## src/rtl/sm_to_twos_pkg.sv

```systemverilog
// sm_to_twos_pkg
// Shared constants and helpers for the bit-serial sign-magnitude to
// two's-complement converter.
//   ST_*        : FSM state encodings (IDLE, CONVERT, DONE)
//   pos_max()   : largest positive value representable in a WIDTH-bit word
//   neg_max()   : magnitude of the most negative WIDTH-bit value
//   cnt_width() : bits needed for a counter that reaches WIDTH
package sm_to_twos_pkg;

  localparam logic [1:0] ST_IDLE    = 2'd0;
  localparam logic [1:0] ST_CONVERT = 2'd1;
  localparam logic [1:0] ST_DONE    = 2'd2;

  localparam int WIDTH_DEF = 8;
  localparam int CNT_W_DEF = $clog2(WIDTH_DEF + 1);

  function automatic int unsigned pos_max(input int unsigned width);
    return (32'd1 << (width - 1)) - 32'd1;
  endfunction

  function automatic int unsigned neg_max(input int unsigned width);
    return 32'd1 << (width - 1);
  endfunction

  function automatic int cnt_width(input int width);
    return $clog2(width + 1);
  endfunction

endpackage

```

## src/rtl/serial_negate_slice.sv

```systemverilog
// serial_negate_slice
// One-bit slice of a serial two's-complement negation, LSB first.
// Bits up to and including the first 1 pass through unchanged; every later
// bit is inverted when sign is set.
//   clk, reset_n : clock, synchronous active-low reset
//   clear        : forget previously seen bits (start of a new word)
//   en           : a bit is being consumed this cycle
//   sign         : 1 = negate the stream
//   bit_in       : current input bit
//   bit_out      : current output bit (combinational)
module serial_negate_slice (
  input  logic clk,
  input  logic reset_n,
  input  logic clear,
  input  logic en,
  input  logic sign,
  input  logic bit_in,
  output logic bit_out
);

  logic seen_one_q;
  logic seen_one_d;

  always_comb begin
    seen_one_d = seen_one_q;
    if (clear) begin
      seen_one_d = 1'b0;
    end else if (en) begin
      seen_one_d = seen_one_q | bit_in;
    end
  end

  always_ff @(posedge clk) begin
    if (!reset_n) begin
      seen_one_q <= 1'b0;
    end else begin
      seen_one_q <= seen_one_d;
    end
  end

  assign bit_out = (sign && seen_one_q) ? ~bit_in : bit_in;

endmodule

```

## src/rtl/sm_to_twos_serial.sv

```systemverilog
// sm_to_twos_serial
// Converts a sign-magnitude entry into a WIDTH-bit two's-complement word,
// one bit per clock, LSB first. Out-of-range magnitudes are clamped before
// conversion and flagged on ovf; latency is the same either way.
//   clk, reset_n        : clock, synchronous active-low reset
//   in_valid / in_ready : input handshake (ready only while idle)
//   sign, mag           : sign (1 = negative) and unsigned magnitude
//   out_valid/out_ready : output handshake
//   dout, ovf           : result and saturation flag
//
// state      | meaning
// -----------+-------------------------------------------------------
// ST_IDLE    | waiting for a word, in_ready=1
// ST_CONVERT | shifting WIDTH bits through the negate slice
// ST_DONE    | result held on dout/ovf until out_ready
module sm_to_twos_serial
  import sm_to_twos_pkg::*;
#(
  parameter int WIDTH = 8,
  parameter int MAG_W = 16
) (
  input  logic             clk,
  input  logic             reset_n,
  input  logic             in_valid,
  output logic             in_ready,
  input  logic             sign,
  input  logic [MAG_W-1:0] mag,
  output logic             out_valid,
  input  logic             out_ready,
  output logic [WIDTH-1:0] dout,
  output logic             ovf
);

  localparam int CNT_W = cnt_width(WIDTH);
  localparam logic [MAG_W-1:0] POS_MAX_M = MAG_W'(pos_max(WIDTH));
  localparam logic [MAG_W-1:0] NEG_MAX_M = MAG_W'(neg_max(WIDTH));
  localparam logic [CNT_W-1:0] CNT_LOAD  = CNT_W'(WIDTH - 1);

  logic [1:0]       state_q, state_d;
  logic [CNT_W-1:0] cnt_q, cnt_d;
  logic [WIDTH-1:0] work_q, work_d;
  logic [WIDTH-1:0] dout_q, dout_d;
  logic             sign_q, sign_d;
  logic             ovf_q, ovf_d;
  logic             accept;
  logic             shift_en;
  logic             bit_out;

  serial_negate_slice u_negate (
    .clk     (clk),
    .reset_n (reset_n),
    .clear   (accept),
    .en      (shift_en),
    .sign    (sign_q),
    .bit_in  (work_q[0]),
    .bit_out (bit_out)
  );

  always_comb begin
    state_d  = state_q;
    cnt_d    = cnt_q;
    work_d   = work_q;
    dout_d   = dout_q;
    sign_d   = sign_q;
    ovf_d    = ovf_q;
    accept   = 1'b0;
    shift_en = 1'b0;
    case (state_q)
      ST_IDLE: begin
        if (in_valid) begin
          accept  = 1'b1;
          sign_d  = sign;
          cnt_d   = CNT_LOAD;
          state_d = ST_CONVERT;
          // Clamp here so saturated values take the normal serial path.
          if (!sign && (mag > POS_MAX_M)) begin
            work_d = POS_MAX_M[WIDTH-1:0];
            ovf_d  = 1'b1;
          end else if (sign && (mag > NEG_MAX_M)) begin
            work_d = NEG_MAX_M[WIDTH-1:0];
            ovf_d  = 1'b1;
          end else begin
            work_d = mag[WIDTH-1:0];
            ovf_d  = 1'b0;
          end
        end
      end
      ST_CONVERT: begin
        shift_en = 1'b1;
        work_d   = work_q >> 1;
        // LSB-first stream enters at the MSB so bit 0 ends up at dout[0].
        dout_d   = {bit_out, dout_q[WIDTH-1:1]};
        if (cnt_q == '0) begin
          state_d = ST_DONE;
        end else begin
          cnt_d = cnt_q - CNT_W'(1);
        end
      end
      ST_DONE: begin
        if (out_ready) begin
          state_d = ST_IDLE;
        end
      end
      default: begin
        state_d = ST_IDLE;
      end
    endcase
  end

  always_ff @(posedge clk) begin
    if (!reset_n) begin
      state_q <= ST_IDLE;
      cnt_q   <= '0;
      work_q  <= '0;
      dout_q  <= '0;
      sign_q  <= 1'b0;
      ovf_q   <= 1'b0;
    end else begin
      state_q <= state_d;
      cnt_q   <= cnt_d;
      work_q  <= work_d;
      dout_q  <= dout_d;
      sign_q  <= sign_d;
      ovf_q   <= ovf_d;
    end
  end

  assign in_ready  = (state_q == ST_IDLE);
  assign out_valid = (state_q == ST_DONE);
  assign dout      = dout_q;
  assign ovf       = ovf_q;

endmodule
```

## config.mk

```make
export PLATFORM = ihp-sg13g2
export DESIGN_NAME = sm_to_twos_serial
export DESIGN_NICKNAME = d
export VERILOG_FILES = /design/src/rtl/sm_to_twos_pkg.sv /design/src/rtl/serial_negate_slice.sv /design/src/rtl/sm_to_twos_serial.sv
export SDC_FILE = /design/constraint.sdc
export NUM_CORES = 1
export LEC_CHECK = 0
export BUFFER_PORTS_ARGS = -buffer_cell sg13g2_buf_2
export CORE_UTILIZATION = 36
export CTS_CLUSTER_DIAMETER = 50
export CTS_CLUSTER_SIZE = 6
export DETAILED_ROUTE_END_ITERATION = 12
export SLEW_MARGIN = 20
export SYNTH_ARGS = -nofsm -noshare
export SYNTH_HDL_FRONTEND = slang
export SYNTH_SLANG_ARGS = --single-unit
export TNS_END_PERCENT = 1
```

## constraint.sdc

```tcl
create_clock -name clk -period 2.48 [get_ports clk]
set_clock_uncertainty 0.15 [all_clocks]
set_input_delay 0.248 -clock clk [delete_from_list [all_inputs] [get_ports clk]]
set_output_delay 0.248 -clock clk [all_outputs]
set_load 0.01 [all_outputs]
```

## ihp-sg13g2_excerpts/config.mk

```make
# Some lines of ihp-sg13g2/config.mk
# The design's config.mk overrides what is set with ?=.
export DONT_USE_CELLS += \
sg13g2_lgcp_1 \
sg13g2_sighold \
sg13g2_slgcp_1 \
sg13g2_dfrbp_2
export MIN_ROUTING_LAYER    ?= Metal2
export MAX_ROUTING_LAYER    ?= Metal5
```

## ihp-sg13g2_excerpts/tech.lef

```lef
# Some lines of ihp-sg13g2/lef/sg13g2_tech.lef
LAYER Metal1
  TYPE ROUTING ;
  DIRECTION HORIZONTAL ;
  PITCH 0.42 ;
  WIDTH 0.16 ;
END Metal1
LAYER Metal2
  TYPE ROUTING ;
  DIRECTION VERTICAL ;
  PITCH 0.48 ;
  WIDTH 0.20 ;
END Metal2
LAYER Metal3
  TYPE ROUTING ;
  DIRECTION HORIZONTAL ;
  PITCH 0.42 ;
  WIDTH 0.20 ;
END Metal3
LAYER Metal4
  TYPE ROUTING ;
  DIRECTION VERTICAL ;
  PITCH 0.48 ;
  WIDTH 0.20 ;
END Metal4
LAYER Metal5
  TYPE ROUTING ;
  DIRECTION HORIZONTAL ;
  PITCH 0.42 ;
  WIDTH 0.20 ;
END Metal5
# Some lines of ihp-sg13g2/lef/sg13g2_stdcell.lef
SITE CoreSite
  CLASS CORE ;
  SIZE 0.48 BY 3.78 ;
END CoreSite
```

## ihp-sg13g2_excerpts/setRC.tcl

```tcl
# Some lines of ihp-sg13g2/setRC.tcl
# Resistance in kohm and capacitance in pF, per um of wire. Final timing uses extracted values instead.
set_layer_rc -layer Metal2 -resistance 2.53519E-03 -capacitance 1.69121E-04
set_layer_rc -layer Metal3 -resistance 1.54329E-03 -capacitance 1.82832E-04
set_layer_rc -layer Metal4 -resistance 6.31424E-04 -capacitance 1.66454E-04
set_layer_rc -layer Metal5 -resistance 6.84051E-04 -capacitance 8.57431E-05
set_wire_rc -signal -resistance 2.07259E-03 -capacitance 1.73072E-04
set_wire_rc -clock -resistance 2.48603E-03 -capacitance 1.44812E-04
```

## ihp-sg13g2_excerpts/cells.lib

```liberty
/* Parts of the Liberty data used for synthesis and timing (excerpt, values as in the source).
   Cells: for some kinds of gate, the type with the most total area after synthesis of the first
   run. Some cells of the worst setup path after synthesis of the first run are included. Delay
   tables are given for some arcs of that path, cut to the rows and columns near its slews and
   loads. Of an arc's conditions, only those that set its delay on the path are kept. Everything
   else is left out. */
/* ihp-sg13g2/lib/sg13g2_stdcell_typ_1p20V_25C.lib */
library (sg13g2_stdcell_typ_1p20V_25C) {
  delay_model : table_lookup;
  capacitive_load_unit (1,pf);
  leakage_power_unit : "1pW";
  time_unit : "1ns";
  voltage_unit : "1V";
  nom_temperature : 25;
  nom_voltage : 1.2;
  operating_conditions (sg13g2_stdcell_typ_1p20V_25C) {
    process : 1;
    temperature : 25;
    voltage : 1.2;
  }
  lu_table_template (TIMING_DELAY_7x7ds1) {
    variable_1 : input_net_transition;
    variable_2 : total_output_net_capacitance;
  }
  cell (sg13g2_a21oi_1) {
    area : 9.072;
    cell_leakage_power : 114.477;
    pin (Y) {
      direction : "output";
      function : "!((A1*A2)+B1)";
    }
    pin (A1) {
      direction : "input";
      capacitance : 0.00301392;
      rise_capacitance : 0.00298592;
      fall_capacitance : 0.00304192;
    }
    pin (A2) {
      direction : "input";
      capacitance : 0.00304949;
      rise_capacitance : 0.00309582;
      fall_capacitance : 0.00300316;
    }
    pin (B1) {
      direction : "input";
      capacitance : 0.00287829;
      rise_capacitance : 0.0029488;
      fall_capacitance : 0.00280779;
    }
  }
  cell (sg13g2_a221oi_1) {
    area : 14.5152;
    pin (Y) {
      direction : "output";
      function : "!((A1*A2)+(B1*B2)+C1)";
      timing () {
        related_pin : "B1";
        timing_sense : negative_unate;
        timing_type : combinational;
        when : "(A1 * !A2 * B2 * !C1)";
        cell_rise (TIMING_DELAY_7x7ds1) {
          index_1 ("0.0186, 0.0966, 0.174");
          index_2 ("0.001, 0.0234");
          values ( \
            "0.0954356, 0.296232", \
            "0.122105, 0.32595", \
            "0.141586, 0.351917" \
          );
        }
      }
    }
    pin (A1) {
      direction : "input";
      capacitance : 0.00296655;
      rise_capacitance : 0.00294125;
      fall_capacitance : 0.00299185;
    }
    pin (A2) {
      direction : "input";
      capacitance : 0.00300247;
      rise_capacitance : 0.00305076;
      fall_capacitance : 0.00295419;
    }
    pin (B1) {
      direction : "input";
      capacitance : 0.00292453;
      rise_capacitance : 0.00291621;
      fall_capacitance : 0.00293285;
    }
    pin (B2) {
      direction : "input";
      capacitance : 0.00302059;
      rise_capacitance : 0.00308525;
      fall_capacitance : 0.00295594;
    }
    pin (C1) {
      direction : "input";
      capacitance : 0.0028559;
      rise_capacitance : 0.00293337;
      fall_capacitance : 0.00277843;
    }
  }
  cell (sg13g2_buf_4) {
    area : 14.5152;
    pin (X) {
      direction : "output";
      function : "A";
      timing () {
        related_pin : "A";
        timing_sense : positive_unate;
        timing_type : combinational;
        cell_fall (TIMING_DELAY_7x7ds1) {
          index_1 ("0.0186, 0.0966");
          index_2 ("0.001, 0.0936");
          values ( \
            "0.0624446, 0.126646", \
            "0.0998451, 0.165055" \
          );
        }
      }
    }
    pin (A) {
      direction : "input";
      capacitance : 0.00370215;
      rise_capacitance : 0.0038592;
      fall_capacitance : 0.00354511;
    }
  }
  cell (sg13g2_dfrbpq_1) {
    area : 48.9888;
    cell_leakage_power : 510.516;
    pin (Q) {
      direction : "output";
      function : "IQ";
    }
    pin (CLK) {
      direction : "input";
      capacitance : 0.00276968;
      rise_capacitance : 0.00296935;
      fall_capacitance : 0.00253673;
    }
    pin (D) {
      direction : "input";
      capacitance : 0.00141962;
      rise_capacitance : 0.00140953;
      fall_capacitance : 0.00142972;
    }
    pin (RESET_B) {
      direction : "input";
      capacitance : 0.00508666;
      rise_capacitance : 0.00509659;
      fall_capacitance : 0.00507838;
    }
    ff (IQ,IQN) {
      clear : "RESET_B'";
      clocked_on : "CLK";
      next_state : "D";
    }
  }
  cell (sg13g2_mux2_1) {
    area : 18.144;
    pin (X) {
      direction : "output";
      function : "(!S*A0)+(S*A1)";
      timing () {
        related_pin : "S";
        timing_sense : positive_unate;
        timing_type : combinational;
        when : "(!A0 * A1)";
        cell_fall (TIMING_DELAY_7x7ds1) {
          index_1 ("0.0186, 0.0966");
          index_2 ("0.001, 0.0234, 0.039");
          values ( \
            "0.108231, 0.174103, 0.210186", \
            "0.13872, 0.20482, 0.241274" \
          );
        }
      }
    }
    pin (A0) {
      direction : "input";
      capacitance : 0.00278055;
      rise_capacitance : 0.00282301;
      fall_capacitance : 0.00273808;
    }
    pin (A1) {
      direction : "input";
      capacitance : 0.00288461;
      rise_capacitance : 0.0029269;
      fall_capacitance : 0.00284232;
    }
    pin (S) {
      direction : "input";
      capacitance : 0.00505031;
      rise_capacitance : 0.00509659;
      fall_capacitance : 0.00500403;
    }
  }
  cell (sg13g2_nand2_1) {
    area : 7.2576;
    cell_leakage_power : 81.2456;
    pin (Y) {
      direction : "output";
      function : "!(A*B)";
    }
    pin (A) {
      direction : "input";
      capacitance : 0.00288593;
      rise_capacitance : 0.00292764;
      fall_capacitance : 0.00284422;
    }
    pin (B) {
      direction : "input";
      capacitance : 0.00297812;
      rise_capacitance : 0.00309603;
      fall_capacitance : 0.0028602;
    }
  }
  cell (sg13g2_nand3_1) {
    area : 9.072;
    pin (Y) {
      direction : "output";
      function : "!(A*B*C)";
      timing () {
        related_pin : "C";
        timing_sense : negative_unate;
        timing_type : combinational;
        cell_fall (TIMING_DELAY_7x7ds1) {
          index_1 ("0.0186, 0.0966, 0.174");
          index_2 ("0.001, 0.0234");
          values ( \
            "0.0571511, 0.192513", \
            "0.0828929, 0.223763", \
            "0.099889, 0.250183" \
          );
        }
      }
    }
    pin (A) {
      direction : "input";
      capacitance : 0.00287977;
      rise_capacitance : 0.00291574;
      fall_capacitance : 0.0028438;
    }
    pin (B) {
      direction : "input";
      capacitance : 0.00300949;
      rise_capacitance : 0.00311491;
      fall_capacitance : 0.00290407;
    }
    pin (C) {
      direction : "input";
      capacitance : 0.00297917;
      rise_capacitance : 0.00310025;
      fall_capacitance : 0.00285809;
    }
  }
  cell (sg13g2_nor4_2) {
    area : 21.7728;
    pin (Y) {
      direction : "output";
      function : "!(A+B+C+D)";
      timing () {
        related_pin : "A";
        timing_sense : negative_unate;
        timing_type : combinational;
        cell_rise (TIMING_DELAY_7x7ds1) {
          index_1 ("0.0186, 0.0966");
          index_2 ("0.001, 0.0468");
          values ( \
            "0.111204, 0.386114", \
            "0.13666, 0.41212" \
          );
        }
      }
    }
    pin (A) {
      direction : "input";
      capacitance : 0.00575888;
      rise_capacitance : 0.00569235;
      fall_capacitance : 0.0058254;
    }
    pin (B) {
      direction : "input";
      capacitance : 0.00571716;
      rise_capacitance : 0.00569981;
      fall_capacitance : 0.0057345;
    }
    pin (C) {
      direction : "input";
      capacitance : 0.00567206;
      rise_capacitance : 0.00570015;
      fall_capacitance : 0.00564397;
    }
    pin (D) {
      direction : "input";
      capacitance : 0.00553397;
      rise_capacitance : 0.00571868;
      fall_capacitance : 0.00534926;
    }
  }
  cell (sg13g2_o21ai_1) {
    area : 9.072;
    cell_leakage_power : 126.64;
    pin (Y) {
      direction : "output";
      function : "!((A1+A2)*B1)";
    }
    pin (A1) {
      direction : "input";
      capacitance : 0.00337155;
      rise_capacitance : 0.00346418;
      fall_capacitance : 0.00327892;
    }
    pin (A2) {
      direction : "input";
      capacitance : 0.0033406;
      rise_capacitance : 0.00352754;
      fall_capacitance : 0.00315366;
    }
    pin (B1) {
      direction : "input";
      capacitance : 0.00320963;
      rise_capacitance : 0.00329962;
      fall_capacitance : 0.00311964;
    }
  }
}
```

Yosys cells after proc, flatten, opt, wreduce, memory -nomap -nowiden. Cells that the tools add are included.

Memories: 0. Word-level logic and storage cells: 48. ROM bits: 0. Latch bits: 0. Input bits: 21. Bits in writable memories: 0. Output and inout port bits: 11. Register bits after elaboration: 25.

Divide/modulo/power cells: 0. Order comparisons: 2. $add $sub $neg: 1. Reduce and logical (&&, ||, !) cells: 12. Multiplexer cells: 17. Shift-type cells: 0. Bitwise operators: 3. Equal/unequal tests: 6. Multipliers: 0.

Operator list (count): $mux 8 (3); $gt 16x7->1 const B (1); $gt 16x8->1 const B (1); $pmux 8 s2 (1); $mux 4 (2); $pmux 4 s2 (1); $mux 1 (6); $mux 2 (3); $ne 2x2->1 const B (3); $pmux 2 s3 (1); $reduce_and 3->1 (2); $logic_not 4->1 (1); $reduce_and 2->1 (2); $sub 4x1->4 const B (1); $logic_and 1x1->1 (3); $eq 2x1->1 const B (1); $eq 2x2->1 const B (1); $logic_not 2->1 (1); $ne 2x1->1 const B (1); $not 1->1 (2); $reduce_bool 2->1 (1); $reduce_or 2->1 (1); $logic_not 1->1 (1); $or 1x1->1 (1).

Longest topological paths before layout. Gate-level depths: netlist of the first run.

Depth in word-level cells: 6. Depth in mapped cells: 5. Gate-level depth less buffers: 4.

Cells and area by module. A second synthesis of the first run with hierarchy kept.

Cells, all modules: 144. Area, all modules: 2362.3 um^2.

By module, submodules not included: sm_to_twos_serial (times used 1, area each 2244.3 um^2, seq. area each 1175.7 um^2, cells an instance 137); serial_negate_slice (times used 1, area each 117.9 um^2, seq. area each 49.0 um^2, cells an instance 7).

Least setup slack after synthesis of the first run. No wires, ideal clock.

Path kind: input -> register. Start: input mag[8]. End: register work_q[6]. Setup slack: 1.382 ns. Data required time: 2.192 ns. Stages: 5. Setup time: 0.138 ns. Buffers on the path: 1. Arrival: 0.810 ns. Path through: nor4_2 nand3_1 buf_4 mux2_1 a221oi_1.

Word-level cells in the longest chain between the ends: 6. Elaborated cells between the ends (all ways): 8. Classes of those cells: order compare: 2; mux: 4; reduce/logical: 2.

Ends and longest elaborated chain: from (decl) (RTL line sm_to_twos_serial.sv:27) `input logic [MAG_W-1:0] mag,`; $gt 16x8->1 (RTL line sm_to_twos_serial.sv:79) `end else if (sign && (mag > NEG_MAX_M)) begin`; $logic_and 1x1->1 (RTL line sm_to_twos_serial.sv:79); $mux 8 (RTL line sm_to_twos_serial.sv:79); $mux 8 * (RTL line sm_to_twos_serial.sv:76) `if (!sign && (mag > POS_MAX_M)) begin`; $mux 8 * (RTL line sm_to_twos_serial.sv:70) `if (in_valid) begin`; $pmux 8 s2 * (RTL line sm_to_twos_serial.sv:68) `case (state_q)`; to (signal assigned) (RTL line sm_to_twos_serial.sv:121) `work_q <= work_d;`; to (decl) (RTL line sm_to_twos_serial.sv:41) `logic [WIDTH-1:0] work_q, work_d;`.

Mark *: on every way between the ends. The rest lies on a longest branch, timed or not. The select of a mux whose other input is x is not followed. A chain may end at the register's enable or synchronous reset.

Final worst setup path of the first run.
Start: register state_q[0]. End: register work_q[0].

Word-level cells in the longest chain between the ends: 3. Elaborated cells between the ends (all ways): 6. Classes of those cells: eq/ne: 2; mux: 1; reduce/logical: 3.

Ends and longest elaborated chain: from (decl) (RTL line sm_to_twos_serial.sv:39) `logic [1:0] state_q, state_d;`; from (signal assigned) (RTL line sm_to_twos_serial.sv:119) `state_q <= state_d;`; $eq 2x1->1 / $logic_not 2->1 (equally long branches) (RTL line sm_to_twos_serial.sv:68); $reduce_bool 2->1 (no line) / $ne 2x2->1 (equally long branches); $reduce_and 2->1 (no line).

Parallel ways exist; a longest one is shown, timed or not.

Cells and area after synthesis of the first run, for the excerpt's cell types.
Cells by type: dfrbpq_1 (count 25, area 1224.7 um^2); o21ai_1 (count 17, area 154.2 um^2); a21oi_1 (count 15, area 136.1 um^2); nand2_1 (count 17, area 123.4 um^2); a221oi_1 (count 8, area 116.1 um^2); nor4_2 (count 2, area 43.5 um^2); mux2_1 (count 2, area 36.3 um^2); nand3_1 (count 3, area 27.2 um^2); buf_4 (count 1, area 14.5 um^2); other types (17) (count 60, area 518.9 um^2); total (count 150, area 2395.0 um^2).

Slew, load and delay along the worst setup path after synthesis of the first run. No wires, ideal clock.

Path kind: input -> register. Arrival at the input port: 0.2480 ns.

Arcs: nor4_2 (timing arc A to Y, edge in and out fall to rise, slew at the input 0.0000 ns, load capacitance 0.0057 pF, cell delay 0.1333 ns, arrival at the output 0.3813 ns); nand3_1 (timing arc C to Y, edge in and out rise to fall, slew at the input 0.1095 ns, load capacitance 0.0036 pF, cell delay 0.1019 ns, arrival at the output 0.4832 ns); buf_4 (timing arc A to X, edge in and out fall to fall, slew at the input 0.0641 ns, load capacitance 0.0256 pF, cell delay 0.1015 ns, arrival at the output 0.5846 ns); mux2_1 (timing arc S to X, edge in and out fall to fall, slew at the input 0.0356 ns, load capacitance 0.0029 pF, cell delay 0.1206 ns, arrival at the output 0.7052 ns); a221oi_1 (timing arc B1 to Y, edge in and out fall to rise, slew at the input 0.0347 ns, load capacitance 0.0014 pF, cell delay 0.1046 ns, arrival at the output 0.8098 ns).

Arrival: 0.8098 ns. Data required time: 2.1919 ns. Setup slack: 1.3820 ns.

==> run summary, run 1 <==
The logs give 109 ps for the worst hold slack and 0 for the number of nets with antenna violations after routing. The design draws 873 uW. The run gives 5 as the number of buffers added by the clock tree synthesis step. The switching fraction of total power was 18.4%. The clock-pin transition on the worst setup and hold timing paths was 50 ps; the total length of routed wires was 4.11 mm. The sequential cells in the finished layout cover a total of 0.00122 sq mm. The area share of the leading cell type in the synthesized netlist was 51.1%; the post-synthesis area per instance was 16.0 sq um. In the final timing run, aggregate negative setup slack is 0 ps. The clock latency on the worst-skew pair is 190 ps. The run gives 18.8% as the power share of the clock group. Summing all placed instances gives a cell area of 0.00283 sq mm. The number of diodes added for antenna fixing is 0. The run finished with clean final reports. The starting utilization of the core area came out at 37.2%. For this run the aggregate overflow at the end of global routing stands at 0.

The logs give 0 for the total of max-cap violations and 0.00644 sq mm for the placeable core area. The final route contains 1,132 vias. The kind of path behind the tightest hold check was input port to flip-flop. Measured against its own limit, the worst slew margin works out to 84.4%. The largest fanout on the critical path came out at 8.

The count of final hold-check violations is 0. For this design the static power due to leakage is 225 nW. For the worst setup path, the data required time is 2390 ps.

32 I/O pins were placed. Most used flip-flop cell after synthesis: dfrbpq_1. Counting instances in the post-synthesis netlist gives the leading cell types as dfrbpq_1, nand2_1, o21ai_1.

The number of setup violations in the final report is 0. The synthesized design spends more area on one cell type than any other, namely dfrbpq_1. The number of antenna violations at the first check in global routing is 0, and the number of vias per cell after detailed routing is 5.34.

The wire length of the first global-routing pass came out at 6.93 mm. Maximum operating frequency: 791 MHz. The detailed router finished its first iteration with 24 violations. The congestion estimate from routability-driven global placement came to 0.457. Setup repair after global routing left no endpoint under its margin. Entering global routing, the biggest net connects 9 pins. The area taken by multi-input logic gates was 0.00105 sq mm; the height of the chip was 117 um. Row generation in the floorplan step produced 21 rows.

At the pin with the least slew margin, the transition time is 391 ps. The number of well taps came out at 0. The share of cells above drive strength 1 was 18.4%; the number of standard cells after synthesis was 150.

The mapped netlist covers 0.00240 sq mm. The level count of the clock H-tree was 2. For the design internal power, the log shows 712 uW. After the flow finishes, the layout carries non-filler instances totaling 212.

The worst path uses 51.0% of the clock period. The finished cells cover 0.00292 sq mm. In the post-synthesis netlist, the biggest area contributors are dfrbpq_1, o21ai_1, a21oi_1.

Max-slew violation count: 0. The run gives 1 as the number of synthesis warnings. The number of placed instances, taps included, is 204.

IR analysis of the VDD net gives a maximum drop of 3.03 mV. TritonCTS built the clock tree. Compared with the post-synthesis result, the final layout area differs by 21.8%. The tools report the count of cells resized by post-cts repair as 0.

For this run, the total global-route usage over all layers was measured as 4.47%. The critical path is of the flip-flop to flip-flop type. After clock tree synthesis, the setup repair step added 0 buffers. In the final design database the tool counted 232 nets. Sort of element at the end of the critical path: a flip-flop. The die boundary width was 117 um.

Dividing the detail-routed wire length by the instance count gives 19.4 um. Clock tree synthesis selected as its root buffer the cell buf_4. The logs give 25 for the total clock sinks and 1180 ps for the arrival time reported for the critical path endpoint. The layout has 421 filler cells. The number of buffers added to fix hold violations after cts was 0; the clock period minus final worst setup slack was 1260 ps.

The tools report the detailed-route DRC error count as 0. Sequential share of power: 68.5%. Number of max-fanout violations in the final report: 0.

Number of port buffers: 31. The category of the worst setup path launch point was a flip-flop. The synthesized netlist contains 26 unique library cells. The die covers 0.0136 sq mm. Number of global-route vias before repair: 1,231. After synthesis the netlist holds a flip-flop and latch count of 25. The first detailed-routing pass took 4 iterations.

Sequential elements use 51.1% of the synthesized area. For this design the total switching power over the nets is 161 uW. In this run, the combinational gates consume 12.7% of the power.

The power per unit of standard cell area is 299 mW/mm^2, and the clock tree buffer depth is 2. The half-perimeter wire length after detailed placement came out at 3.30 mm. The most instantiated library cell after synthesis was dfrbpq_1.
-- layer usage --
metal / track usage (%) / routed length, um / vias to the layer above
Metal4: 0 / 35 / 0
Metal3: 7.54 / 1750 / 9
Metal5: 0 / 0 / -
Metal1: - / - / 640
Metal2: 10.7 / 2330 / 483
-- worst paths after layout --
| kind | start | to | slack (ps) | cells past startpoint |
|---|---|---|---|---|
| worst max-delay path | state_q[0]$_SDFFE_PN0P_ | work_q[0]$_SDFFE_PN0P_ | 1220 | 5 |
| worst min register to register | cnt_q[3]$_SDFFE_PN0P_ | cnt_q[3]$_SDFFE_PN0P_ | 140 | 2 |
| worst min-delay path | reset_n | cnt_q[0]$_SDFFE_PN0P_ | 110 | 3 |
| worst max register to register | state_q[0]$_SDFFE_PN0P_ | work_q[0]$_SDFFE_PN0P_ | 1220 | 5 |
-- stage by stage --
stage	util, %	setup slack (ps)
final	45.3	1220
after global routing	45.3	1050
after CTS	45.3	1200
after detailed placement	43.9	1070
after global placement	43.9	1100
after floorplan	-	1380
-- cells by family after synthesis --
| group | share of synthesized area [%] |
|---|---|
| AND/OR/NAND/NOR | 23.6 |
| buffers and inverters | 4.85 |
| AO/OA/AOI/OAI | 18.0 |
| other | 0.303 |
| flip-flops | 51.1 |
| XOR/XNOR | 0.606 |
| multiplexers | 1.52 |
-- cell type report --
class | instances | share of cell area [%]
clock buffer | 5 | 2.49
clock inverter | 3 | 0.560
inverter | 9 | 1.74
multi-input combinational | 108 | 35.9
sequential | 25 | 42.0
tie | 25 | 6.22
timing repair buffer | 37 | 11.1
-- power groups by stage --
stage               Sequential (mW)  Clock, mW  Combinational [mW]
floorplan                     0.602          0              0.0780
global placement              0.605          0               0.110
detailed placement            0.606          0               0.110
CTS                           0.598      0.172               0.111
global route                  0.601      0.189               0.127
finish                        0.598      0.164               0.111
-- worst max-delay path, stage by stage (launching register included) --
cell and delay (ps):
dfrbpq_1 230, nor2b_1 210, buf_1 210, buf_1 170
a221oi_1 60, o21ai_1 110
-- state kept, by name (all words and copies together) (netlist names) --
| signal | flops |
|---|---|
| cnt_q | 4 |
| dout | 8 |
| u_negate.seen_one_q | 1 |
| ovf | 1 |
| sign_q | 1 |
| state_q | 2 |
| work_q | 8 |
-- placed cells by master, fill, tap and decap left out --
| cell | n |
|---|---|
| inv_2 | 1 |
| dfrbpq_1 | 25 |
| a21o_1 | 1 |
| xnor2_1 | 1 |
| tiehi | 25 |
| or2_1 | 1 |
| nor3_1 | 4 |
| mux2_1 | 2 |
| a22oi_1 | 1 |
| nor4_2 | 2 |
| and2_1 | 4 |
| nand3_1 | 3 |
| a221oi_1 | 8 |
| buf_1 | 6 |
| a21oi_1 | 15 |
| nor2b_1 | 12 |
| nor4_1 | 2 |
| and3_1 | 1 |
| inv_1 | 11 |
| nor2_1 | 7 |
| or4_1 | 1 |
| nand2b_1 | 9 |
| buf_2 | 31 |
| buf_4 | 5 |
| o21ai_1 | 17 |
| nand2_1 | 17 |
Power figures use the tool's default switching activity.
==> inputs of run 2 (changes only) <==
- clock period: 2.48 -> 1.3 ns (I/O delays scaled with it)
==> run 2 against run 1 <==
Against the previous run:
- flip-flop and latch count is the same
- global-route usage is 0.052 points higher
- first-iteration DRC count increased by 130%
- sequential power grew 91%
- cell area is 2.8% higher
- final cell count increased by 3.3%
- sequential share of layout area down 1.1 points
- worst setup slack lost 1100 ps
- die area did not move
- critical path depth rose by 2
- critical path type is now input port to flip-flop
- critical endpoint unchanged
==> run summary, run 2 (synthesized netlist as in run 1, its figures left out) <==
The run finished with clean final reports. The worst setup path is captured at a flip-flop. Clock-pin slew was measured on the worst setup and hold paths at 50 ps. The longest clock path from root to sink contains 2 buffers. The tools report the number of max-fanout violations in the final report as 0. The first global-routing pass estimated 6.96 mm of wire. For this block, wires on Metal2 add up to 2.39 mm. Power consumption: 1.68 mW. The run gives 0.463 as the global placement routability congestion. The number of setup violations in the final report is 0, and the clock period minus final worst setup slack is 1200 ps. On the final layout, the worst hold slack is 78.0 ps.

Leaving out fill and tap cells, the most frequent cells in the layout are buf_2, dfrbpq_1, tiehi. Prior to clock tree synthesis, the placed netlist has a worst setup slack of 115 ps. The amount of wire on Metal4 after detailed routing is 89 um, and the height of the chip is 117 um. Number of antenna violations at the first check in global routing: 0. The placeable core area was 0.00644 sq mm.

The footprint of the flip-flops and latches came out at 0.00122 sq mm. Sum of negative setup slack: 0 ps. The run gives 225 nW as the leakage component of the power. The tree is rooted in a buf_4. Clock tree synthesis inserted a total of 5 buffers. The kind of path behind the tightest hold check was input port to flip-flop.

The worst-margin pin slew was 250 ps. For this block, the initial DRC count from the detailed router was 56. Data on the critical path arrives at its endpoint at 1100 ps. The clock latency on the worst-skew pair is 190 ps.

At the worst endpoint, the required time is 1210 ps. After legalization and detailed placement, the total HPWL measured 3.31 mm. The number of global-route vias before repair is 1,214. The aggregate global routing overflow is 0. Entering global routing, the biggest net connects 9 pins. The library cell used most frequently in the layout, excluding fill and tap cells, is buf_2.

The number of well taps was 0; the area enclosed by the die boundary was 0.0136 sq mm. Top layer used by detailed routing: Metal4. The die is 117 um wide. The starting utilization of the core area was 37.2%; the total clock sinks was 25. Global routing consumed, over all layers together, 4.52% of the routing resources. The logs give 0 for the count of final hold-check violations and 90.0% for the headroom to the max-slew limit. In the final layout, the share of cells above drive strength 1 is 18.3%.

The level count of the clock H-tree was 2; the maximum operating frequency was 836 MHz. The number of top-level pins came out at 32. Max-slew violation count: 0. The category of the worst setup path launch point is an input port. In the final layout, the multi-input gates occupy 0.00105 sq mm. The final layout contains routed wiring with a total length of 4.19 mm. Worst setup margin: 104 ps.

TritonCTS built the clock tree. The tool flagged a number of max-cap violations equal to 0. The number of port buffers was 31; the floorplan row count was 21.

For this run, the detailed router's first-pass iteration total came to 4. The net count of the finished layout was 239. The number of inserted filler cells in the final layout was 401. By startpoint and endpoint, the worst setup path is classified as input port to flip-flop. Dividing total power by cell area gives a power density of 560 mW/mm^2. The number of diodes added for antenna fixing is 0, and the part of the cycle the worst path needs is 92.0%. The largest fanout on the critical path was 6. Compared with the post-synthesis result, the final layout area differs by 25.2%. In the routed layout, each cell is associated on average with a via count of 5.25.

Setup repair after global routing left no endpoint under its margin. In the routed design, unresolved DRC markers number 0. After detailed routing, the average wire length per cell comes to 19.1 um. Once detail routing completed, the nets flagged for antenna violations numbered 0.

For this run, the share of the core covered by cells in the final layout is 46.6%. Detailed routing placed a total of 1.70 mm of wire on Metal3. The worst-case IR drop observed on VDD is 4.29 mV.

The total number of vias came out at 1,149.
[run 2: critical path, stage by stage]
cell           delay [ps]
dlygate4sd3_1         340
buf_2                 120
inv_2                  60
nor3_1                100
buf_1                 150
o21ai_1                70
o21ai_1               120
[run 2: area by class of cell]
cell class | instances | share of cell area, %
clock buffer | 5 | 2.42
timing repair buffer | 44 | 13.4
tie | 25 | 6.05
inverter | 9 | 1.69
multi-input combinational | 108 | 35.0
clock inverter | 3 | 0.544
sequential | 25 | 40.8
[run 2: per-stage QoR]
stage	std cells	area, sq um
after floorplan	174	2570
after global placement	208	2860
after detailed placement	208	2860
after CTS	219	3000
after global routing	219	3000
final	219	3000
[run 2: report_power, final]
| part | internal, mW | switching, mW |
|---|---|---|
| registers | 1.11 | 0.0301 |
| clock network | 0.149 | 0.168 |
| logic | 0.106 | 0.115 |
[run 2: final timing paths]
kind	start	endpoint	slack [ps]	cells after the start
worst min register to register	work_q[5]$_SDFFE_PN0P_	work_q[5]$_SDFFE_PN0P_	140	2
worst max register to register	state_q[0]$_SDFFE_PN0P_	work_q[0]$_SDFFE_PN0P_	140	5
worst min-delay path	mag[7]	ovf$_SDFFE_PN0P_	80	4
worst max-delay path	reset_n	work_q[0]$_SDFFE_PN0P_	100	7
[run 2: repair_timing]
| item | 4_1_cts | 5_1_grt |
|---|---|---|
| hold endpoints to repair | 5 | 0 |
| resized for setup | 0 | 1 |
| setup buffers | 0 | 0 |
| hold buffers | 3 | 0 |
| endpoints found under the setup margin | 0 | 1 |
[run 2: layer usage]
| layer | global-route usage (%) | vias up |
|---|---|---|
| Metal5 | 0 | - |
| Metal4 | 0 | 0 |
| Metal3 | 7.15 | 17 |
| Metal2 | 11.5 | 484 |
| Metal1 | - | 648 |
==> inputs of run 3 (changes only) <==
--- a/config.mk
+++ b/config.mk
@@ -7,8 +7,11 @@
 export LEC_CHECK = 0
 export BUFFER_PORTS_ARGS = -buffer_cell sg13g2_buf_2
-export CORE_UTILIZATION = 36
+export CELL_PAD_IN_SITES_DETAIL_PLACEMENT = 1
+export CELL_PAD_IN_SITES_GLOBAL_PLACEMENT = 2
+export CORE_UTILIZATION = 35
 export CTS_CLUSTER_DIAMETER = 50
 export CTS_CLUSTER_SIZE = 6
 export DETAILED_ROUTE_END_ITERATION = 12
+export PLACE_DENSITY_LB_ADDON = 0.1
 export SLEW_MARGIN = 20
 export SYNTH_ARGS = -nofsm -noshare
==> constraint.sdc (replaced) <==
create_clock -name clk -period 1.3 [get_ports clk]
set_clock_uncertainty 0.15 [all_clocks]
set_input_delay 0.195 -clock clk [delete_from_list [all_inputs] [get_ports clk]]
set_output_delay 0.195 -clock clk [all_outputs]
set_load 0.01 [all_outputs]
==> run 3 against run 2 <==
Against the previous run:
- worst setup slack improved by 42 ps
- register-to-register slack barely moved
- die area rose by 2.0%
- critical path type is now flip-flop to flip-flop
==> run summary, run 3 (synthesized netlist as in run 1, its figures left out) <==
Post-layout utilization of the core: 45.6%. For this run, the total global-route usage over all layers was measured as 5.31%. The worst stage delay on the critical path came out at 230 ps. Traced cell by cell, the critical path runs through nor2b_1 > buf_2 > buf_8 > buf_2 > nor2b_1 > a21oi_1 > nor2_1. Category of the worst setup path launch point: a flip-flop. At the end of routability-driven placement, the weighted congestion stood at 0.515. The flow inserted 0 tap cells. The slowest stage cell on the critical path was dfrbpq_1. Across all layers, the routed design uses 1,170 vias. TritonCTS built the clock tree. The placeable core area is 0.00652 sq mm, and the amount of wire on Metal4 after detailed routing is 43 um. Dividing the final minimum period by the clock period gives 88.8%. The run finished with clean final reports. The mean routed wirelength per cell is 22.9 um. At the later pin of the worst-skew pair, clock insertion delay measures 200 ps. The number of iterations in the first detailed-routing pass is 4, and the number of diodes added for antenna fixing is 0. The critical path contains buffers and inverters numbering 3 combined. The first global-routing pass estimated 8.16 mm of wire. The area growth from synthesis to layout is 24.1%.

In this run, the number of DRC markers left after iteration 0 of detailed routing was 46. The die covers 0.0139 sq mm. The largest fanout on the critical path was 8; the arrival time reported for the critical path endpoint was 1080 ps. For the worst voltage drop across the vdd grid, the log shows 6.09 mV.

The die boundary width is 118 um, and the total length of routed wires is 4.95 mm. Max-slew violation count: 0. The floorplan step set the die height to 118 um. The worst setup path is captured at a flip-flop. The CTS root buffer was buf_4. After clock tree synthesis, the flow added hold-fix buffers numbering 0. The count of final hold-check violations is 0. Net count of the finished layout: 236. The detailed-route DRC error count was 0.

The number of antenna violations at the first check in global routing came out at 0. After detailed routing, the number of vias per cell comes to 5.42. Routed wire length on Metal3: 2.05 mm.

The floorplan row count is 21. Half-perimeter wire length after detailed placement: 3.95 mm. The clock-pin transition on the worst setup and hold timing paths was 50 ps.

Entering global routing, the biggest net connects 9 pins. Counting the buffers created by CTS gives 5. The longest clock path from root to sink contains 2 buffers. Once the floorplan was initialized, standard cells occupied 36.8% of the core. In the layout the commonest cells are buf_2, dfrbpq_1, tiehi. Number of port buffers: 31. The most frequent standard cell in the layout excluding fill and tap cells was buf_2. In this run the number of H-tree levels came out at 2. Cell type group with the largest total delay on the critical path: buffers and inverters. The power per unit of standard cell area was 572 mW/mm^2.

Setup violations remaining at the end of the flow were counted as 0. Across the run, the number of max-cap violations was 0. Number of max-fanout violations in the final report: 0. The required arrival time at the worst endpoint was 1230 ps; the share of cells above drive strength 1 was 20.8%. The tools report the number of global-route vias before repair as 1,331. The path class of the tightest hold or removal check is input port to flip-flop.

For this block, wires on Metal2 add up to 2.86 mm. The clock net in this run drives a total of 25 sinks. The setup path with the least slack is of type flip-flop to flip-flop. In this run the remaining antenna-violating nets after routing total 0.

The worst path needs 1150 ps of the cycle, external delays included. In this run the count of I/O pins placed on the die edge is 32. The logs give 92.6% for the headroom to the max-slew limit and 0 for the aggregate global routing overflow.

The logs give 866 MHz for the maximum operating frequency and 0 ps for the sum of negative setup slack. The leakage component of the power is 213 nW, and the worst-margin pin slew is 186 ps. Setup repair after global routing left no endpoint under its margin.
run 3: per-stage QoR:
step           std cells  hold slack [ps]  area [sq um]  power, mW  setup WS (ps)
2_1_floorplan        174              106          2570       1.30            243
3_3_place_gp         208              127          2880       1.38           87.8
3_5_place_dp         208              128          2880       1.39           79.6
4_1_cts              216             47.1          2970       1.71           96.9
5_1_grt              216             48.2          2970       1.78           38.6
6_report             216             50.7          2970       1.70            145
run 3: what timing repair did:
item	4_1_cts	5_1_grt
resized for setup	0	1
setup buffers	0	0
setup endpoints to repair	0	2
run 3: path summary, 6_finish.rpt:
| kind | slack (ps) | depth (start not counted) | end | start |
|---|---|---|---|---|
| max | 150 | 7 | dout[7]$_SDFFE_PN0P_ | state_q[0]$_SDFFE_PN0P_ |
| min | 50 | 4 | state_q[1]$_SDFFE_PN0P_ | out_ready |
| max reg2reg | 150 | 7 | dout[7]$_SDFFE_PN0P_ | state_q[0]$_SDFFE_PN0P_ |
| min reg2reg | 140 | 2 | cnt_q[3]$_SDFFE_PN0P_ | cnt_q[3]$_SDFFE_PN0P_ |
run 3: layer usage:
metal   GRT usage, %  share of wire [%]
Metal2          13.5                 58
Metal3          8.35                 41
Metal4             0               0.87
Metal5             0                  0
run 3: layout make-up:
| type | count | area (sq um) |
|---|---|---|
| multi-input combinational | 108 | 1050 |
| fill | 476 | 3540 |
| inverter | 9 | 50.8 |
| timing repair buffer | 41 | 379 |
| clock buffer | 5 | 72.6 |
| sequential | 25 | 1220 |
| tie | 25 | 181 |
| clock inverter | 3 | 16.3 |
run 3: worst register-to-register path: stages, from the launching register on:
cell      delay, ps
dfrbpq_1        230
nor2b_1         140
buf_2           150
buf_8           100
buf_2           100
nor2b_1          40
a21oi_1          70
nor2_1           40
run 3: power breakdown:
part           switching, mW  total [mW]  internal, mW
logic                  0.125       0.234         0.109
clock network          0.174       0.323         0.149
registers             0.0305        1.14          1.11
